## config.mk

```make
export PLATFORM = ihp-sg13g2
export DESIGN_NAME = mem_bus_arbiter
export DESIGN_NICKNAME = d
export VERILOG_FILES = /design/src/rtl/mem_bus_arbiter_pkg.sv /design/src/rtl/mem_bus_arbiter_wb.sv /design/src/rtl/mem_bus_arbiter.sv
export SDC_FILE = /design/constraint.sdc
export NUM_CORES = 1
export LEC_CHECK = 0
export ABC_AREA = 1
export BUFFER_PORTS_ARGS = -buffer_cell sg13g2_buf_2
export CAP_MARGIN = 5
export CORE_ASPECT_RATIO = 2
export CORE_MARGIN = 24
export CORE_UTILIZATION = 36
export CTS_CLUSTER_DIAMETER = 60
export DETAILED_ROUTE_END_ITERATION = 7
export GPL_ROUTABILITY_DRIVEN = 0
export HOLD_SLACK_MARGIN = 0.05
export PLACE_DENSITY = 0.66
export SKIP_LAST_GASP = 1
export SLEW_MARGIN = 25
export SYNTH_ARGS = -nofsm -noshare
export SYNTH_HDL_FRONTEND = slang
export SYNTH_HIERARCHICAL = 1
export SYNTH_SLANG_ARGS = --single-unit
export TNS_END_PERCENT = 30
```

## constraint.sdc

```tcl
create_clock -name clk -period 2 [get_ports clk]
set_input_delay 0.5 -clock clk [delete_from_list [all_inputs] [get_ports clk]]
set_output_delay 0.5 -clock clk [all_outputs]
set_load 0.03 [all_outputs]
```

## src/rtl/mem_bus_arbiter_pkg.sv

```systemverilog
// Shared constants for the RCPU memory path: arbiter states, owner codes and
// the CPU's memory-source selects.
package mem_bus_arbiter_pkg;

   typedef enum logic [1:0] {
      IDLE = 2'd0,
      RD0  = 2'd1,
      WRB  = 2'd2,
      P1   = 2'd3
   } arbState_t;

   localparam logic [1:0] OWN_IDLE = 2'd0;
   localparam logic [1:0] OWN_RD0  = 2'd1;
   localparam logic [1:0] OWN_WRB  = 2'd2;
   localparam logic [1:0] OWN_P1   = 2'd3;

   localparam logic [1:0] MEM_SRC_ALU  = 2'd0;
   localparam logic [1:0] MEM_SRC_LOAD = 2'd1;
   localparam logic [1:0] MEM_SRC_PC   = 2'd2;
   localparam logic [1:0] MEM_SRC_IMM  = 2'd3;

   function automatic logic [1:0] ownerOf(arbState_t s);
      logic [1:0] o;
      unique case (s)
         IDLE:    o = OWN_IDLE;
         RD0:     o = OWN_RD0;
         WRB:     o = OWN_WRB;
         default: o = OWN_P1;
      endcase
      return o;
   endfunction

endpackage

```

## src/rtl/mem_bus_arbiter_wb.sv

```systemverilog
// write_buffer: synchronous FIFO posting RCPU writes, depth a power of two.
// Push and pop on a full FIFO in the same cycle are both honoured.
module write_buffer #(
   parameter int W     = 48,
   parameter int DEPTH = 2
) (
   input  logic         clk,
   input  logic         rst,
   input  logic         push,
   input  logic         pop,
   input  logic [W-1:0] din,
   output logic         full,
   output logic         empty,
   output logic [W-1:0] head
);

   localparam int AW = $clog2(DEPTH);

   logic [W-1:0] mem [DEPTH];
   logic [AW:0]  wrPtr;
   logic [AW:0]  rdPtr;

   always_ff @(posedge clk or negedge rst) begin
      if (!rst) begin
         wrPtr <= '0;
         rdPtr <= '0;
      end else begin
         if (push) wrPtr <= wrPtr + 1'b1;
         if (pop)  rdPtr <= rdPtr + 1'b1;
      end
   end

   always_ff @(posedge clk) begin
      if (push) mem[wrPtr[AW-1:0]] <= din;
   end

   // extra pointer bit separates full from empty
   assign empty = (wrPtr == rdPtr);
   assign full  = (wrPtr[AW] != rdPtr[AW]) &&
                  (wrPtr[AW-1:0] == rdPtr[AW-1:0]);
   assign head  = mem[rdPtr[AW-1:0]];

endmodule

```

## src/rtl/mem_bus_arbiter.sv

```systemverilog
// Memory port arbiter between the RCPU (posted writes, stalled reads) and port 1.
// Define ARB_ROUND_ROBIN_EN for round-robin contention; default is fixed priority.
module mem_bus_arbiter
   import mem_bus_arbiter_pkg::*;
#(
   parameter int M        = 16,
   parameter int N        = 32,
   parameter int WB_DEPTH = 2
) (
   input  logic         clk,
   input  logic         rst,
   input  logic [N-1:0] addr0,
   input  logic [M-1:0] wdata0,
   input  logic         re0,
   input  logic         we0,
   output logic         ready0,
   output logic [M-1:0] rdata0,
   input  logic [N-1:0] addr1,
   input  logic [M-1:0] wdata1,
   input  logic         re1,
   input  logic         we1,
   output logic         ready1,
   output logic [M-1:0] rdata1,
   output logic [N-1:0] memAddr,
   output logic [M-1:0] memWrite,
   output logic         memRE,
   output logic         memWE,
   input  logic         memReady,
   input  logic [M-1:0] memRead,
   output logic [1:0]   owner,
   output logic         wbOverflow
);

   arbState_t state, nextState;

   logic           wbPush, wbPop, wbFull, wbEmpty;
   logic [N+M-1:0] wbHead;
   logic           c0Req, c1Req, pick1;
   arbState_t      c0Grant;

   write_buffer #(
      .W     (N + M),
      .DEPTH (WB_DEPTH)
   ) uWb (
      .clk   (clk),
      .rst   (rst),
      .push  (wbPush),
      .pop   (wbPop),
      .din   ({addr0, wdata0}),
      .full  (wbFull),
      .empty (wbEmpty),
      .head  (wbHead)
   );

   assign wbPop  = (state == WRB) && memReady;
   assign wbPush = we0 && (!wbFull || wbPop);

   always_ff @(posedge clk or negedge rst) begin
      if (!rst)                         wbOverflow <= 1'b0;
      else if (we0 && wbFull && !wbPop) wbOverflow <= 1'b1;
   end

   // a read issued with a write must queue behind that write
   assign c0Req   = !wbEmpty || (re0 && !we0);
   assign c0Grant = wbEmpty ? RD0 : WRB;
   assign c1Req   = re1 | we1;

`ifdef ARB_ROUND_ROBIN_EN
   logic lastP1;

   always_ff @(posedge clk or negedge rst) begin
      if (!rst)
         lastP1 <= 1'b1;
      else if (state == IDLE && (c0Req || c1Req))
         lastP1 <= (nextState == P1);
   end

   assign pick1 = c1Req && (!c0Req || !lastP1);
`else
   assign pick1 = c1Req && !c0Req;
`endif

   always_ff @(posedge clk or negedge rst) begin
      if (!rst) state <= IDLE;
      else      state <= nextState;
   end

   always_comb begin
      nextState = state;
      memRE     = 1'b0;
      memWE     = 1'b0;
      memAddr   = '0;
      memWrite  = '0;
      ready0    = !re0;
      rdata0    = '0;
      ready1    = 1'b0;
      rdata1    = '0;
      unique case (state)
         IDLE: begin
            if (pick1)      nextState = P1;
            else if (c0Req) nextState = c0Grant;
         end
         RD0: begin
            memRE   = 1'b1;
            memAddr = addr0;
            ready0  = memReady;
            rdata0  = memRead;
            if (memReady) nextState = IDLE;
         end
         WRB: begin
            memWE               = 1'b1;
            {memAddr, memWrite} = wbHead;
            if (memReady) nextState = IDLE;
         end
         P1: begin
            memRE    = re1;
            memWE    = we1;
            memAddr  = addr1;
            memWrite = wdata1;
            ready1   = memReady;
            rdata1   = memRead;
            if (memReady) nextState = IDLE;
         end
      endcase
   end

   assign owner = ownerOf(state);

endmodule

```

Word level (Yosys, flattened, before mapping). Memory sizes are Yosys's and may differ from the RTL's. Index checks and enable logic that the tools add are counted.

Register bits after elaboration: 7. Bits in writable memories: 96. Input port bits: 119. Word-level logic and storage cells: 50. Memories kept: 1.

Memories: uWb.mem (words 2, width 48, rd ports 1, clocked after memory_dff 0, write ports 1, RTL line mem_bus_arbiter_wb.sv:19) `logic [W-1:0] mem [DEPTH];`.

Add/sub/neg operators: 2. Eq/ne operators: 8. Mux-type cells: 16. Bitwise gates (word level): 1. Reduce and logical (&&, ||, !) cells: 18.

Operators by type and width (number): $pmux 32 s3 (1); $mux 16 (2); $pmux 16 s2 (1); $mux 2 (4); $logic_and 1x1->1 (7); $logic_not 1->1 (6); $pmux 2 s3 (1); $add 2x1->2 const B (2); $eq 2x2->1 const B (2); $mux 1 (4); $pmux 1 s2 (2); $pmux 2 s2 (1); $ne 3x3->1 const B (1); $reduce_or 3->1 (1); $eq 2x1->1 const B (1); $eq 2x2->1 (1); $logic_not 2->1 (1); $logic_or 1x1->1 (2); $ne 2x1->1 const B (1); $reduce_and 2->1 (1); $eq 1x1->1 (1); $ne 1x1->1 (1); $or 1x1->1 (1).

Longest topological paths before layout. Gate-level depths: netlist of the first run.

Depth after elaboration: 7. Mapped depth: 11. Gate-level depth less buffers: 8.

Cells and area by module. Netlist of the first run, hierarchy kept.

By module, submodules not included: write_buffer (instances 1, cells each 581, area each 8694.6 um2, seq. area each 4898.9 um2); mem_bus_arbiter (instances 1, cells each 276, area each 2309.7 um2, seq. area each 147.0 um2).

Worst setup path after synthesis of the first run. OpenSTA, ideal clock, no wires.

Path kind: reg2out. Start point: register state[0]. End point: output memWrite[10]. Arrival: 931 ps. Required time: 1500 ps. Setup slack: 569 ps. Cell stages (with the launch flop): 4. Buffers on the path: 1. Cell sequence: dfrbpq_1 -> nand2_2 -> buf_1 -> o21ai_1.

Cells in the longest elaborated chain, start to end: 2. Elaborated cells on any way between the ends: 3. Those cells by class: eq/ne (2); mux (1).

RTL lines: start, declared (RTL line mem_bus_arbiter.sv:34) `arbState_t state, nextState;`; start signal, assigned (RTL line mem_bus_arbiter.sv:85) `else state <= nextState;`; $eq 2x2->1 (RTL line mem_bus_arbiter.sv:98) `unique case (state)`; $pmux 16 s2 * (RTL line mem_bus_arbiter.sv:98); end, declared (RTL line mem_bus_arbiter.sv:25) `output logic [M-1:0] memWrite,`.

Mark *: on every way between the ends. The rest lies on a longest branch, timed or not.

Worst setup path in the final report of the first run.
Start point: register state[0]. End point: output rdata1[5].

Cells in the longest elaborated chain, start to end: 2.

RTL lines: $eq 2x2->1 (RTL line mem_bus_arbiter.sv:98); $mux 16 (RTL line mem_bus_arbiter.sv:98); end, declared (RTL line mem_bus_arbiter.sv:23) `output logic [M-1:0] rdata1,`.

Every way passes these cells.

==> results of run 1 <==
-- cell type report --
type	count	area share (%)
clock buffers	17	5.238
clock inverters	9	0.3424
inverters	140	5.415
multi-input cells	565	31.36
flip-flops and latches	103	35.27
tie cells	96	4.870
repair buffers	282	17.50
-- synth_stat cells, drive strengths merged --
cell type    n
a21oi        3
buf         48
dfrbpq     103
inv        140
nand2      367
nand2b       1
nand3       33
nor2        40
o21ai      114
tiehi        1
xnor2        3
xor2         4
-- kinds of logic (layout without fill, tap and decap cells) --
family / Yosys count / in the layout / synth area share [%]
AOI/OAI and AO/OA: 117 / 117 / 9.646
xor gates and xnor gates: 7 / 7 / 0.9233
buffers and inverters: 188 / 448 / 13.31
DFF: 103 / 103 / 45.85
other: 1 / 96 / 0.06595
and+or+nand+nor: 441 / 441 / 30.21
-- registers in the layout, summed over array words and instances (netlist names) --
name	flops
uWb/mem	96
state	2
uWb/wrPtr	2
wbOverflow	1
uWb/rdPtr	2
-- repair_timing --
item | in CTS | in global routing
endpoints found under the setup margin | 0 | 35
setup buffers | 0 | 0
gates resized for setup | 0 | 3
-- critical path, delay by kind of cell, from the launching register on --
kind | cells | cell delay (ns)
buffers and inverters | 4 | 0.64
flip-flops | 1 | 0.29
AND/OR/NAND/NOR | 2 | 0.18
-- power breakdown --
group / switching (W) / total [W] / internal, W
clock: 0.000618 / 0.00183 / 0.00121
combinational: 0.00242 / 0.00379 / 0.00136
sequential: 0.000334 / 0.00448 / 0.00415
total: 0.00337 / 0.0101 / 0.00672
-- worst max-delay path by stage --
stage / start / end / slack, ns / cells past startpoint
2_1_floorplan: state[0] / memWrite[10] / 0.57 / 3
3_3_place_gp: memReady / uWb/mem[1][13] / 0.34 / 7
3_5_place_dp: memReady / uWb/mem[1][16] / 0.32 / 7
4_1_cts: state[1] / memWrite[2] / 0.01 / 7
5_1_grt: state[0] / rdata1[7] / -0.05 / 6
6_report: state[0] / rdata1[5] / 0.10 / 6
-- metrics by stage --
stage / utilization (%) / worst slack [ns]
finish: 47.94 / 0.1033
global route: 47.94 / -0.05257
CTS: 47.92 / 0.01322
detailed placement: 45.25 / 0.3203
global placement: 45.25 / 0.3386
floorplan: - / 0.5688
-- per-layer routing --
layer   routed length [um]  GRT usage (%)
Metal2               14820          17.81
Metal5                   0              0
Metal4                 492         0.1544
Metal3               10240          9.997
==> metrics.txt, run 1 <==
first-pass GRT wire length=38710 um; DRC Markers=0; GRT Total Usage=6.812%; Power per Cell Area=705.7 nW/um2; crit start category=register; # rows=between 60 and 70; unique cell type count in the Yosys netlist=19; Max rail drop VDD=between 30000 and 40000 uV; Worst EP arrival=1.40 ns; Worst Path Class, Setup=reg2out; Final min period=between 1.5 and 2 ns; max cap viols=0; top cell type's share of synthesized area=45.85%; largest net degree at the start of global routing=17; Die X=171.6 um; num ports=just over 200; slowest stage delay, CP=slightly below 0.3 ns; synthesized netlist cell count=around 860; Slowest-stage cell, CP=dfrbpq_1; chip height=approximately 300 um; placed instance area=13500 um2; register area share after synthesis=45.85%; vias in the first global route=5933; CTS Sinks=roughly 100; Clock Skew=0.01426 ns; worst-path cell chain=nand2_2 -> buf_1 -> buf_1 -> buf_1 -> nor2_1 -> buf_2; r2r startpoint=state[1]; Worst Hold Slack=0.2879 ns; HPWL Detailed=21300 um; drt total wl=25560 um; clk buf depth=2; layout cell share with drive strength beyond 1=21.78%; Seq. cell area=5046 um2; syn avg cell area=between 10 and 15 um2; total gr overflow=0; CTS root buf=buf_8; commonest non-fill, non-tap cell in the layout=nand2_1; via count=5721; Layout Nets=1324; Cell Count Post-Placement=about 1200; Hold Path End=uWb/mem[1][20]; status=finished with violations; Max FO, Critical Path=8; FF-to-FF path depth=8; most frequent cells in the layout=363 x nand2_1, 222 x buf_2, 146 x inv_1, 114 x o21ai_1, 103 x dfrbpq_1; CTS Buf Count=17; final hold violation count=0; final setup TNS=0 ns; hold_buf cts=0; Iter 0 DRT Violations=between 200 and 250; initial antenna violation count=0; post-route cell area=between 10000 and 15000 um2; number of routed nets with antenna violations=0; reg-to-reg endpoint=uWb/mem[1][16]; die footprint=50670 um2; CP most frequent cell=buf_1; DR pass1 iterations=4; Slew Limit Fails=0; Worst Max-Slew Pin Slew=0.3444 ns; Synth area leaders=dfrbpq_1 46%, nand2_1 24%, o21ai_1 9.4%; P_leak=1028 nW; hold depth=2; Seq cells post-synth=around 100; Multi-input gate area=4487 um2; CTS tree=done; FMAX=0.5272 GHz; required time worst endpoint=1.50 ns; Core ar.=29840 um2; cell accounting for the most synthesized area=dfrbpq_1; vias per cell=4.720; CP endpoint kind=output port; Initial Util=36.87%; Routed WL per cell=21.09 um; Yosys warning total=4; tap cell count=0; violated checks=fanout limit; final setup violation count=0; area grow syn2layout=30.01%; Synth Cell Area=11000 um2; Ant. Diodes=0; power consumption=approximately 0.010 W; Hold Crit Start=uWb/mem[1][20]; filler instances=between 1500 and 2000; worst hold path class=reg2reg; unrepaired setup endpoints after global routing=yes; Clk Latency, worst-skew pair=roughly 0.31 ns; internal reg-to-reg setup slack=0.43 ns; max-fanout violation count=1; period utilization=94.84%; htree depth=4; number of buffers inserted by port buffering=205; Slew headroom=86.26%; Reg clk slew, reported paths=0.03 ns; Non-Filler Instances=1212
No activity file was read; power rests on OpenSTA's default activity.
==> inputs of run 2 (changes only) <==
--- a/config.mk
+++ b/config.mk
@@ -6,7 +6,7 @@
 export NUM_CORES = 1
 export LEC_CHECK = 0
 export ABC_AREA = 1
-export BUFFER_PORTS_ARGS = -buffer_cell sg13g2_buf_2
+export BUFFER_PORTS_ARGS = -buffer_cell sg13g2_buf_1
 export CAP_MARGIN = 5
 export CORE_ASPECT_RATIO = 2
 export CORE_MARGIN = 24
@@ -15,11 +15,10 @@
 export DETAILED_ROUTE_END_ITERATION = 7
 export GPL_ROUTABILITY_DRIVEN = 0
 export HOLD_SLACK_MARGIN = 0.05
-export PLACE_DENSITY = 0.66
+export PLACE_DENSITY = 0.67
 export SKIP_LAST_GASP = 1
 export SLEW_MARGIN = 25
 export SYNTH_ARGS = -nofsm -noshare
 export SYNTH_HDL_FRONTEND = slang
-export SYNTH_HIERARCHICAL = 1
 export SYNTH_SLANG_ARGS = --single-unit
 export TNS_END_PERCENT = 30
==> run 2 against run 1 <==
  * The run still ends with fanout limit unresolved
  * Combinational power is 9.2% higher
  * Non-clock buffer count is 41 higher
  * Clock power hardly changed
  * Worst setup slack better by 0.040 ns
  * Clock skew is 0.0093 ns lower
  * First-iteration DRC count is 68% higher
  * Flip-flop and latch count stayed put
  * Sequential power hardly changed
  * Fmax is 2.2% higher
  * Via count is 7.9% higher
  * Register-to-register slack better by 0.08 ns
  * Largest cell class unchanged
==> metrics.txt, run 2 <==
Synth area leaders=dfrbpq_1 48%, nand2_1 15%, nand4_1 9.9% (was dfrbpq_1 46%, nand2_1 24%, o21ai_1 9.4%); Slew headroom=86.00% (was 86.26%); top cell type's share of synthesized area=47.73% (was 45.85%); Power per Cell Area=755.8 nW/um2 (was 705.7 nW/um2); violated checks=fanout limit (unchanged); tap cell count=0 (unchanged); internal reg-to-reg setup slack=0.51 ns (was 0.43 ns); Post-CTS Setup Bufs=0 (unchanged); number of buffers inserted by port buffering=205 (unchanged); period utilization=92.84% (was 94.84%); Max FO, Critical Path=8 (unchanged); Yosys warning total=1 (was 4); CP endpoint kind=output port (unchanged); commonest non-fill, non-tap cell in the layout=buf_1 (was nand2_1); Seq cells post-synth=103 (unchanged); Post-synth top cells=221 x nand2_1, 103 x dfrbpq_1, 100 x o21ai_1 (was 363 x nand2_1, 137 x inv_1, 114 x o21ai_1); die footprint=49120 um2 (was 50670 um2); HPWL Detailed=23710 um (was 21300 um); final setup violation count=0 (unchanged); most frequent cells in the layout=291 x buf_1, 220 x nand2_1, 101 x dfrbpq_1, 100 x o21ai_1 (was 363 x nand2_1, 222 x buf_2, 146 x inv_1, 114 x o21ai_1, 103 x dfrbpq_1); DR pass1 iterations=5 (was 4); vias per cell=5.478 (was 4.720); hold depth=1 (was 2); max FFs per register=96 (unchanged); Hold Path End=wbOverflow (was uWb/mem[1][20]); clk buf depth=2 (unchanged); Iter 0 DRT Violations=383 (was 228); htree depth=4 (unchanged); status=finished with violations (unchanged); Clk Latency, worst-skew pair=0.30 ns (was 0.31 ns); Seq pwr share=43.0% (was 44.4%); top-count cell post-synth=nand2_1 (unchanged); max-fanout violation count=1 (unchanged); Initial Util=36.70% (was 36.87%); reg-to-reg endpoint=uWb.mem[1][25] (was uWb/mem[1][16]); largest net degree at the start of global routing=17 (unchanged); Psw=0.003804 W (was 0.003374 W); total gr overflow=0 (unchanged); unrepaired setup endpoints after global routing=yes (unchanged); Clock Skew=0.004910 ns (was 0.01426 ns); worst setup margin=0.1432 ns (was 0.1033 ns); via count=6174 (was 5721); Routed Metal4 length=932 um (was 492 um); Reg clk slew, reported paths=0.03 ns (about the same); # rows=63 (was 64); num ports=206 (unchanged); Seq. cell area=5049 um2 (was 5046 um2); vias in the first global route=6138 (was 5933); Hold Crit Start=wbOverflow (was uWb/mem[1][20]); Post-synth top flop=dfrbpq_1 (unchanged); final hold violation count=0 (unchanged); Worst Path Class, Setup=reg2out (unchanged); number of routed nets with antenna violations=0 (unchanged); Worst EP arrival=1.36 ns (was 1.40 ns); pre-CTS worst setup slack=0.2700 ns (was 0.3203 ns); Layout Nets=1239 (was 1324); Multi-input gate area=4739 um2 (was 4487 um2); initial antenna violation count=0 (unchanged); wl on Metal2=15170 um (was 14820 um); filler instances=1843 (was 1926); Ant. Diodes=0 (unchanged); FMAX=0.5386 GHz (was 0.5272 GHz); internal power=0.006686 W (was 0.006721 W); Worst Hold Slack=0.2798 ns (was 0.2879 ns); crit start category=register (unchanged); Clk pwr share=17.5% (was 18.1%); max cap viols=0 (unchanged); layout cell share with drive strength beyond 1=4.969% (was 21.78%); P_leak=975.8 nW (was 1028 nW); Max rail drop VDD=15410 uV (was 33900 uV); Die X=169.2 um (was 171.6 um); first-pass GRT wire length=42750 um (was 38710 um); Core ar.=28810 um2 (was 29840 um2); Final min period=1.857 ns (was 1.897 ns); Routed WL per cell=25.26 um (was 21.09 um); Synth Cell Area=10570 um2 (was 11000 um2); CTS tree=done (unchanged); chip height=290.4 um (was 295.3 um); unique cell type count in the Yosys netlist=22 (was 19); synthesized netlist cell count=758 (was 857); CTS root buf=buf_8 (unchanged); DRC Markers=0 (unchanged); r2r startpoint=state[1] (unchanged); drt total wl=28470 um (was 25560 um); GRT Total Usage=7.789% (was 6.812%); syn avg cell area=13.95 um2 (was 12.84 um2); FF-to-FF path depth=9 (was 8); Comb pwr share=39.5% (was 37.5%); uppermost layer routed=Metal4 (unchanged); area grow syn2layout=31.29% (was 30.01%); required time worst endpoint=1.50 ns (about the same); CTS Sinks=103 (unchanged); CTS Buf Count=17 (unchanged); cell accounting for the most synthesized area=dfrbpq_1 (unchanged); Slew Limit Fails=0 (unchanged); Metal3 Routed Length=12370 um (was 10240 um); Worst Max-Slew Pin Slew=0.3511 ns (was 0.3444 ns); register area share after synthesis=47.73% (was 45.85%); worst hold path class=reg2reg (unchanged); switch share=36.26% (was 33.42%)
[run 2: changes by cell type after synthesis, moves of 2 or more]
cell	before	now
a22oi_1	0	32
buf_1	13	54
buf_4	3	6
buf_8	18	2
inv_1	137	25
inv_4	2	0
nand2_1	363	221
nand2_2	4	1
nand3_1	33	4
nand4_1	0	96
nor2_1	27	86
nor2_2	13	1
o21ai_1	114	100
[run 2: kinds of logic after synthesis]
logic type                share of synthesized area, %
xor gates and xnor gates                        0.8238
buffers and inverters                            7.449
AOI/OAI and AO/OA                                12.04
DFF                                              47.73
and+or+nand+nor                                  31.89
other                                          0.06865
[run 2: layout make-up]
cell class	instances	area share [%]
clock buffer	17	5.399
timing repair buffer	323	17.67
tie	96	5.020
sequential	103	36.38
multi-input combinational	553	34.14
clock inverter	9	0.3529
inverter	26	1.033
[run 2: worst max path at each step]
stage                             from          end  cells after the start
final                     uWb.rdPtr[0]  memAddr[24]                      6
after global routing      uWb.rdPtr[0]   memAddr[6]                      6
after CTS                     state[0]  memAddr[14]                      7
after detailed placement      state[0]  memAddr[14]                      7
after global placement        state[1]   memAddr[3]                      7
after floorplan               state[1]  memAddr[18]                      7
[run 2: layer usage]
layer / vias up / GRT usage (%)
Metal1: 3296 / -
Metal2: 2731 / 20.14
Metal3: 147 / 11.67
Metal4: 0 / 0.2253
Metal5: - / 0
[run 2: what timing repair did]
item | CTS | global route
setup endpoints to repair | 23 | 62
hold buffers | 0 | 0
cloned | 0 | 0
resized for setup | 8 | 18
pin swaps | 0 | 0
[run 2: power groups by stage]
stage                     Clock (W)  Combinational [W]  Sequential, W
after floorplan                   0            0.00285        0.00441
after global placement            0            0.00406        0.00452
after detailed placement          0            0.00411        0.00454
after CTS                   0.00188            0.00415        0.00452
after global routing        0.00196            0.00463        0.00459
final                       0.00183            0.00414        0.00451
[run 2: through the flow]
step | util [%] | instance area (um2) | std cells | setup TNS (ns) | power, W
2_1_floorplan | - | 11260 | 853 | 0 | 0.007266
3_3_place_gp | 45.20 | 13020 | 1101 | 0 | 0.008583
3_5_place_dp | 45.20 | 13020 | 1101 | 0 | 0.008647
4_1_cts | 48.04 | 13840 | 1127 | -0.01144 | 0.01054
5_1_grt | 48.19 | 13880 | 1127 | -0.002195 | 0.01118
6_report | 48.19 | 13880 | 1127 | 0 | 0.01049
[run 2: worst max-delay path, stage by stage (launching register included)]
cell      delay (ns)
dfrbpq_1        0.25
inv_1           0.06
buf_1           0.21
buf_1           0.20
nor2_1          0.06
o21ai_1         0.10
buf_1           0.18
==> inputs of run 3 (changes only) <==
--- a/config.mk
+++ b/config.mk
@@ -5,7 +5,7 @@
 export SDC_FILE = /design/constraint.sdc
 export NUM_CORES = 1
 export LEC_CHECK = 0
-export ABC_AREA = 1
+export ABC_AREA = 0
 export BUFFER_PORTS_ARGS = -buffer_cell sg13g2_buf_1
 export CAP_MARGIN = 5
 export CORE_ASPECT_RATIO = 2
==> run 3 against run 2 <==
  * The run still ends with fanout limit unresolved
  * Sequential power up 2%
  * First-iteration DRC count fell by 46%
  * Synthesized cell count decreased by 31%
  * Worst setup slack worse by 0.024 ns
  * Final area is 3.8% lower
  * Routed wire length is 18% lower
==> metrics.txt, run 3 <==
Post-synth top flop=dfrbpq_1 (unchanged); die footprint=48640 um2 (was 49120 um2); Slew headroom=89.73% (was 86.00%); drt total wl=23390 um (was 28470 um); total gr overflow=0 (unchanged); syn avg cell area=20.07 um2 (was 13.95 um2); CTS Buf Count=17 (unchanged); Worst Max-Slew Pin Slew=0.2575 ns (was 0.3511 ns); violated checks=fanout limit (unchanged); clk buf depth=2 (unchanged); Synth Cell Area=10440 um2 (was 10570 um2); cell accounting for the most synthesized area=dfrbpq_1 (unchanged); period utilization=94.06% (was 92.84%); Non-Filler Instances=867 (was 1127); Final min period=1.881 ns (was 1.857 ns); DRC Markers=0 (unchanged); # rows=63 (unchanged); Initial Util=36.53% (was 36.70%); hold_buf cts=0 (unchanged); first-pass GRT wire length=35130 um (was 42750 um); vias per cell=5.163 (was 5.478); tap cell count=0 (unchanged); FMAX=0.5316 GHz (was 0.5386 GHz); FF-to-FF path depth=7 (was 9); worst hold path class=reg2reg (unchanged); Iter 0 DRT Violations=205 (was 383); final hold violation count=0 (unchanged); CTS root buf=buf_8 (unchanged); Ant. Diodes=0 (unchanged); Yosys warning total=1 (unchanged); Clk pwr share=16.9% (was 17.5%); hold depth=1 (unchanged); vias in the first global route=4828 (was 6138); CTS tree=done (unchanged); Routed WL per cell=26.98 um (was 25.26 um); required time worst endpoint=1.50 ns (about the same); status=finished with violations (unchanged); GRT Total Usage=6.531% (was 7.789%); Psw=0.003180 W (was 0.003804 W); P_leak=1023 nW (was 975.8 nW); Worst Path Class, Setup=reg2out (unchanged); HPWL Detailed=19530 um (was 23710 um); Worst EP arrival=1.38 ns (was 1.36 ns); max cap viols=0 (unchanged); number of routed nets with antenna violations=0 (unchanged); Seq cells post-synth=103 (unchanged); number of buffers inserted by port buffering=205 (unchanged); initial antenna violation count=0 (unchanged); crit start category=register (unchanged); Max rail drop VDD=11040 uV (was 15410 uV); area grow syn2layout=27.88% (was 31.29%); Slew Limit Fails=0 (unchanged); Seq pwr share=42.5% (was 43.0%); Cell Count Post-Placement=838 (was 1101); max FFs per register=96 (unchanged); Reg clk slew, reported paths=0.03 ns (about the same); largest net degree at the start of global routing=17 (unchanged); max-fanout violation count=1 (unchanged); Core ar.=28580 um2 (was 28810 um2); Worst Hold Slack=0.2921 ns (was 0.2798 ns); worst setup margin=0.1188 ns (was 0.1432 ns); commonest non-fill, non-tap cell in the layout=buf_1 (unchanged); top-count cell post-synth=mux2_1 (was nand2_1); synthesized netlist cell count=520 (was 758); most frequent cells in the layout=249 x buf_1, 160 x mux2_1, 101 x dfrbpq_1, 96 x tiehi, 67 x and2_1 (was 291 x buf_1, 220 x nand2_1, 101 x dfrbpq_1, 100 x o21ai_1); num ports=206 (unchanged); CP endpoint kind=output port (unchanged); via count=4476 (was 6174); Layout Nets=979 (was 1239); unrepaired setup endpoints after global routing=yes (unchanged); Clock Skew=0.005367 ns (was 0.004910 ns); final setup TNS=0 ns (unchanged); switch share=29.56% (was 36.26%); Power per Cell Area=806.1 nW/um2 (was 755.8 nW/um2); DR pass1 iterations=4 (was 5); Synth area leaders=dfrbpq_1 48%, mux2_1 28%, and2_1 5.9% (was dfrbpq_1 48%, nand2_1 15%, nand4_1 9.9%); unique cell type count in the Yosys netlist=26 (was 22); final setup violation count=0 (unchanged); internal power=0.007578 W (was 0.006686 W); Comb pwr share=40.5% (was 39.5%); final core utilization=46.71% (was 48.19%); Max FO, Critical Path=8 (unchanged); chip height=288.8 um (was 290.4 um); layout cell share with drive strength beyond 1=4.614% (was 4.969%); top cell type's share of synthesized area=48.35% (was 47.73%); htree depth=4 (unchanged); register area share after synthesis=48.35% (was 47.73%); Die X=168.4 um (was 169.2 um); CTS Sinks=103 (unchanged); Clk Latency, worst-skew pair=0.30 ns (about the same); pre-CTS worst setup slack=0.2417 ns (was 0.2700 ns); Post-synth top cells=160 x mux2_1, 103 x dfrbpq_1, 68 x and2_1 (was 221 x nand2_1, 103 x dfrbpq_1, 100 x o21ai_1)
run 3: cell families after synthesis:
logic type | synth area share (%)
flops | 48.35
simple gates | 8.518
buf+inv | 7.632
other cells | 0.06954
xor+xnor | 0.6954
mux | 27.81
compound gates | 6.925
run 3: stage by stage:
step	instance area [um2]	total power [W]
floorplan	11130	0.008034
detailed placement	12510	0.008997
global route	13350	0.01139
global placement	12510	0.008955
finish	13350	0.01076
CTS	13320	0.01088
run 3: critical path, cell delays in order, from the launching register on:
cell	delay, ns
dfrbpq_1	0.26
buf_1	0.19
and2_2	0.21
buf_1	0.15
and2_1	0.11
buf_1	0.17
run 3: path summary, 6_finish.rpt:
| path | slack [ns] | to | start |
|---|---|---|---|
| setup / recovery | 0.12 | rdata1[3] | state[1] |
| hold / removal | 0.29 | uWb.wrPtr[1] | uWb.wrPtr[1] |
| setup reg to reg | 0.46 | uWb.mem[0][1] | state[1] |
| hold reg to reg | 0.29 | uWb.wrPtr[1] | uWb.wrPtr[1] |
| max in group asynchronous | 1.41 | uWb.rdPtr[1] | rst |
| min in group asynchronous | 0.57 | state[0] | rst |
run 3: cell type report:
cell class,count,area [um2]
flip-flops and latches,103,5049
repair buffers,266,2010
fillers,1733,15230
clock inverters,9,48.99
tie cells,96,696.7
inverters,36,203.2
multi-input cells,340,4590
clock buffers,17,749.3
run 3: per-layer routing:
metal | global-route usage (%) | vias to the layer above | wire, um
Metal5 | 0 | - | 0
Metal4 | 0.06353 | 0 | 224
Metal3 | 9.824 | 38 | 10030
Metal2 | 16.98 | 1979 | 13140
Metal1 | - | 2459 | -
run 3: power groups by stage:
stage	logic (W)	clock network [W]	registers, W
floorplan	0.00354	0	0.00449
global placement	0.00436	0	0.00460
detailed placement	0.00438	0	0.00462
CTS	0.00441	0.00187	0.00460
global route	0.00477	0.00195	0.00467
finish	0.00436	0.00182	0.00458
run 3: repair_timing:
| item | in CTS | in global routing |
|---|---|---|
| endpoints found under the setup margin | 38 | 51 |
| resized for setup | 2 | 5 |
| setup buffers | 0 | 3 |
| cloned | 0 | 0 |
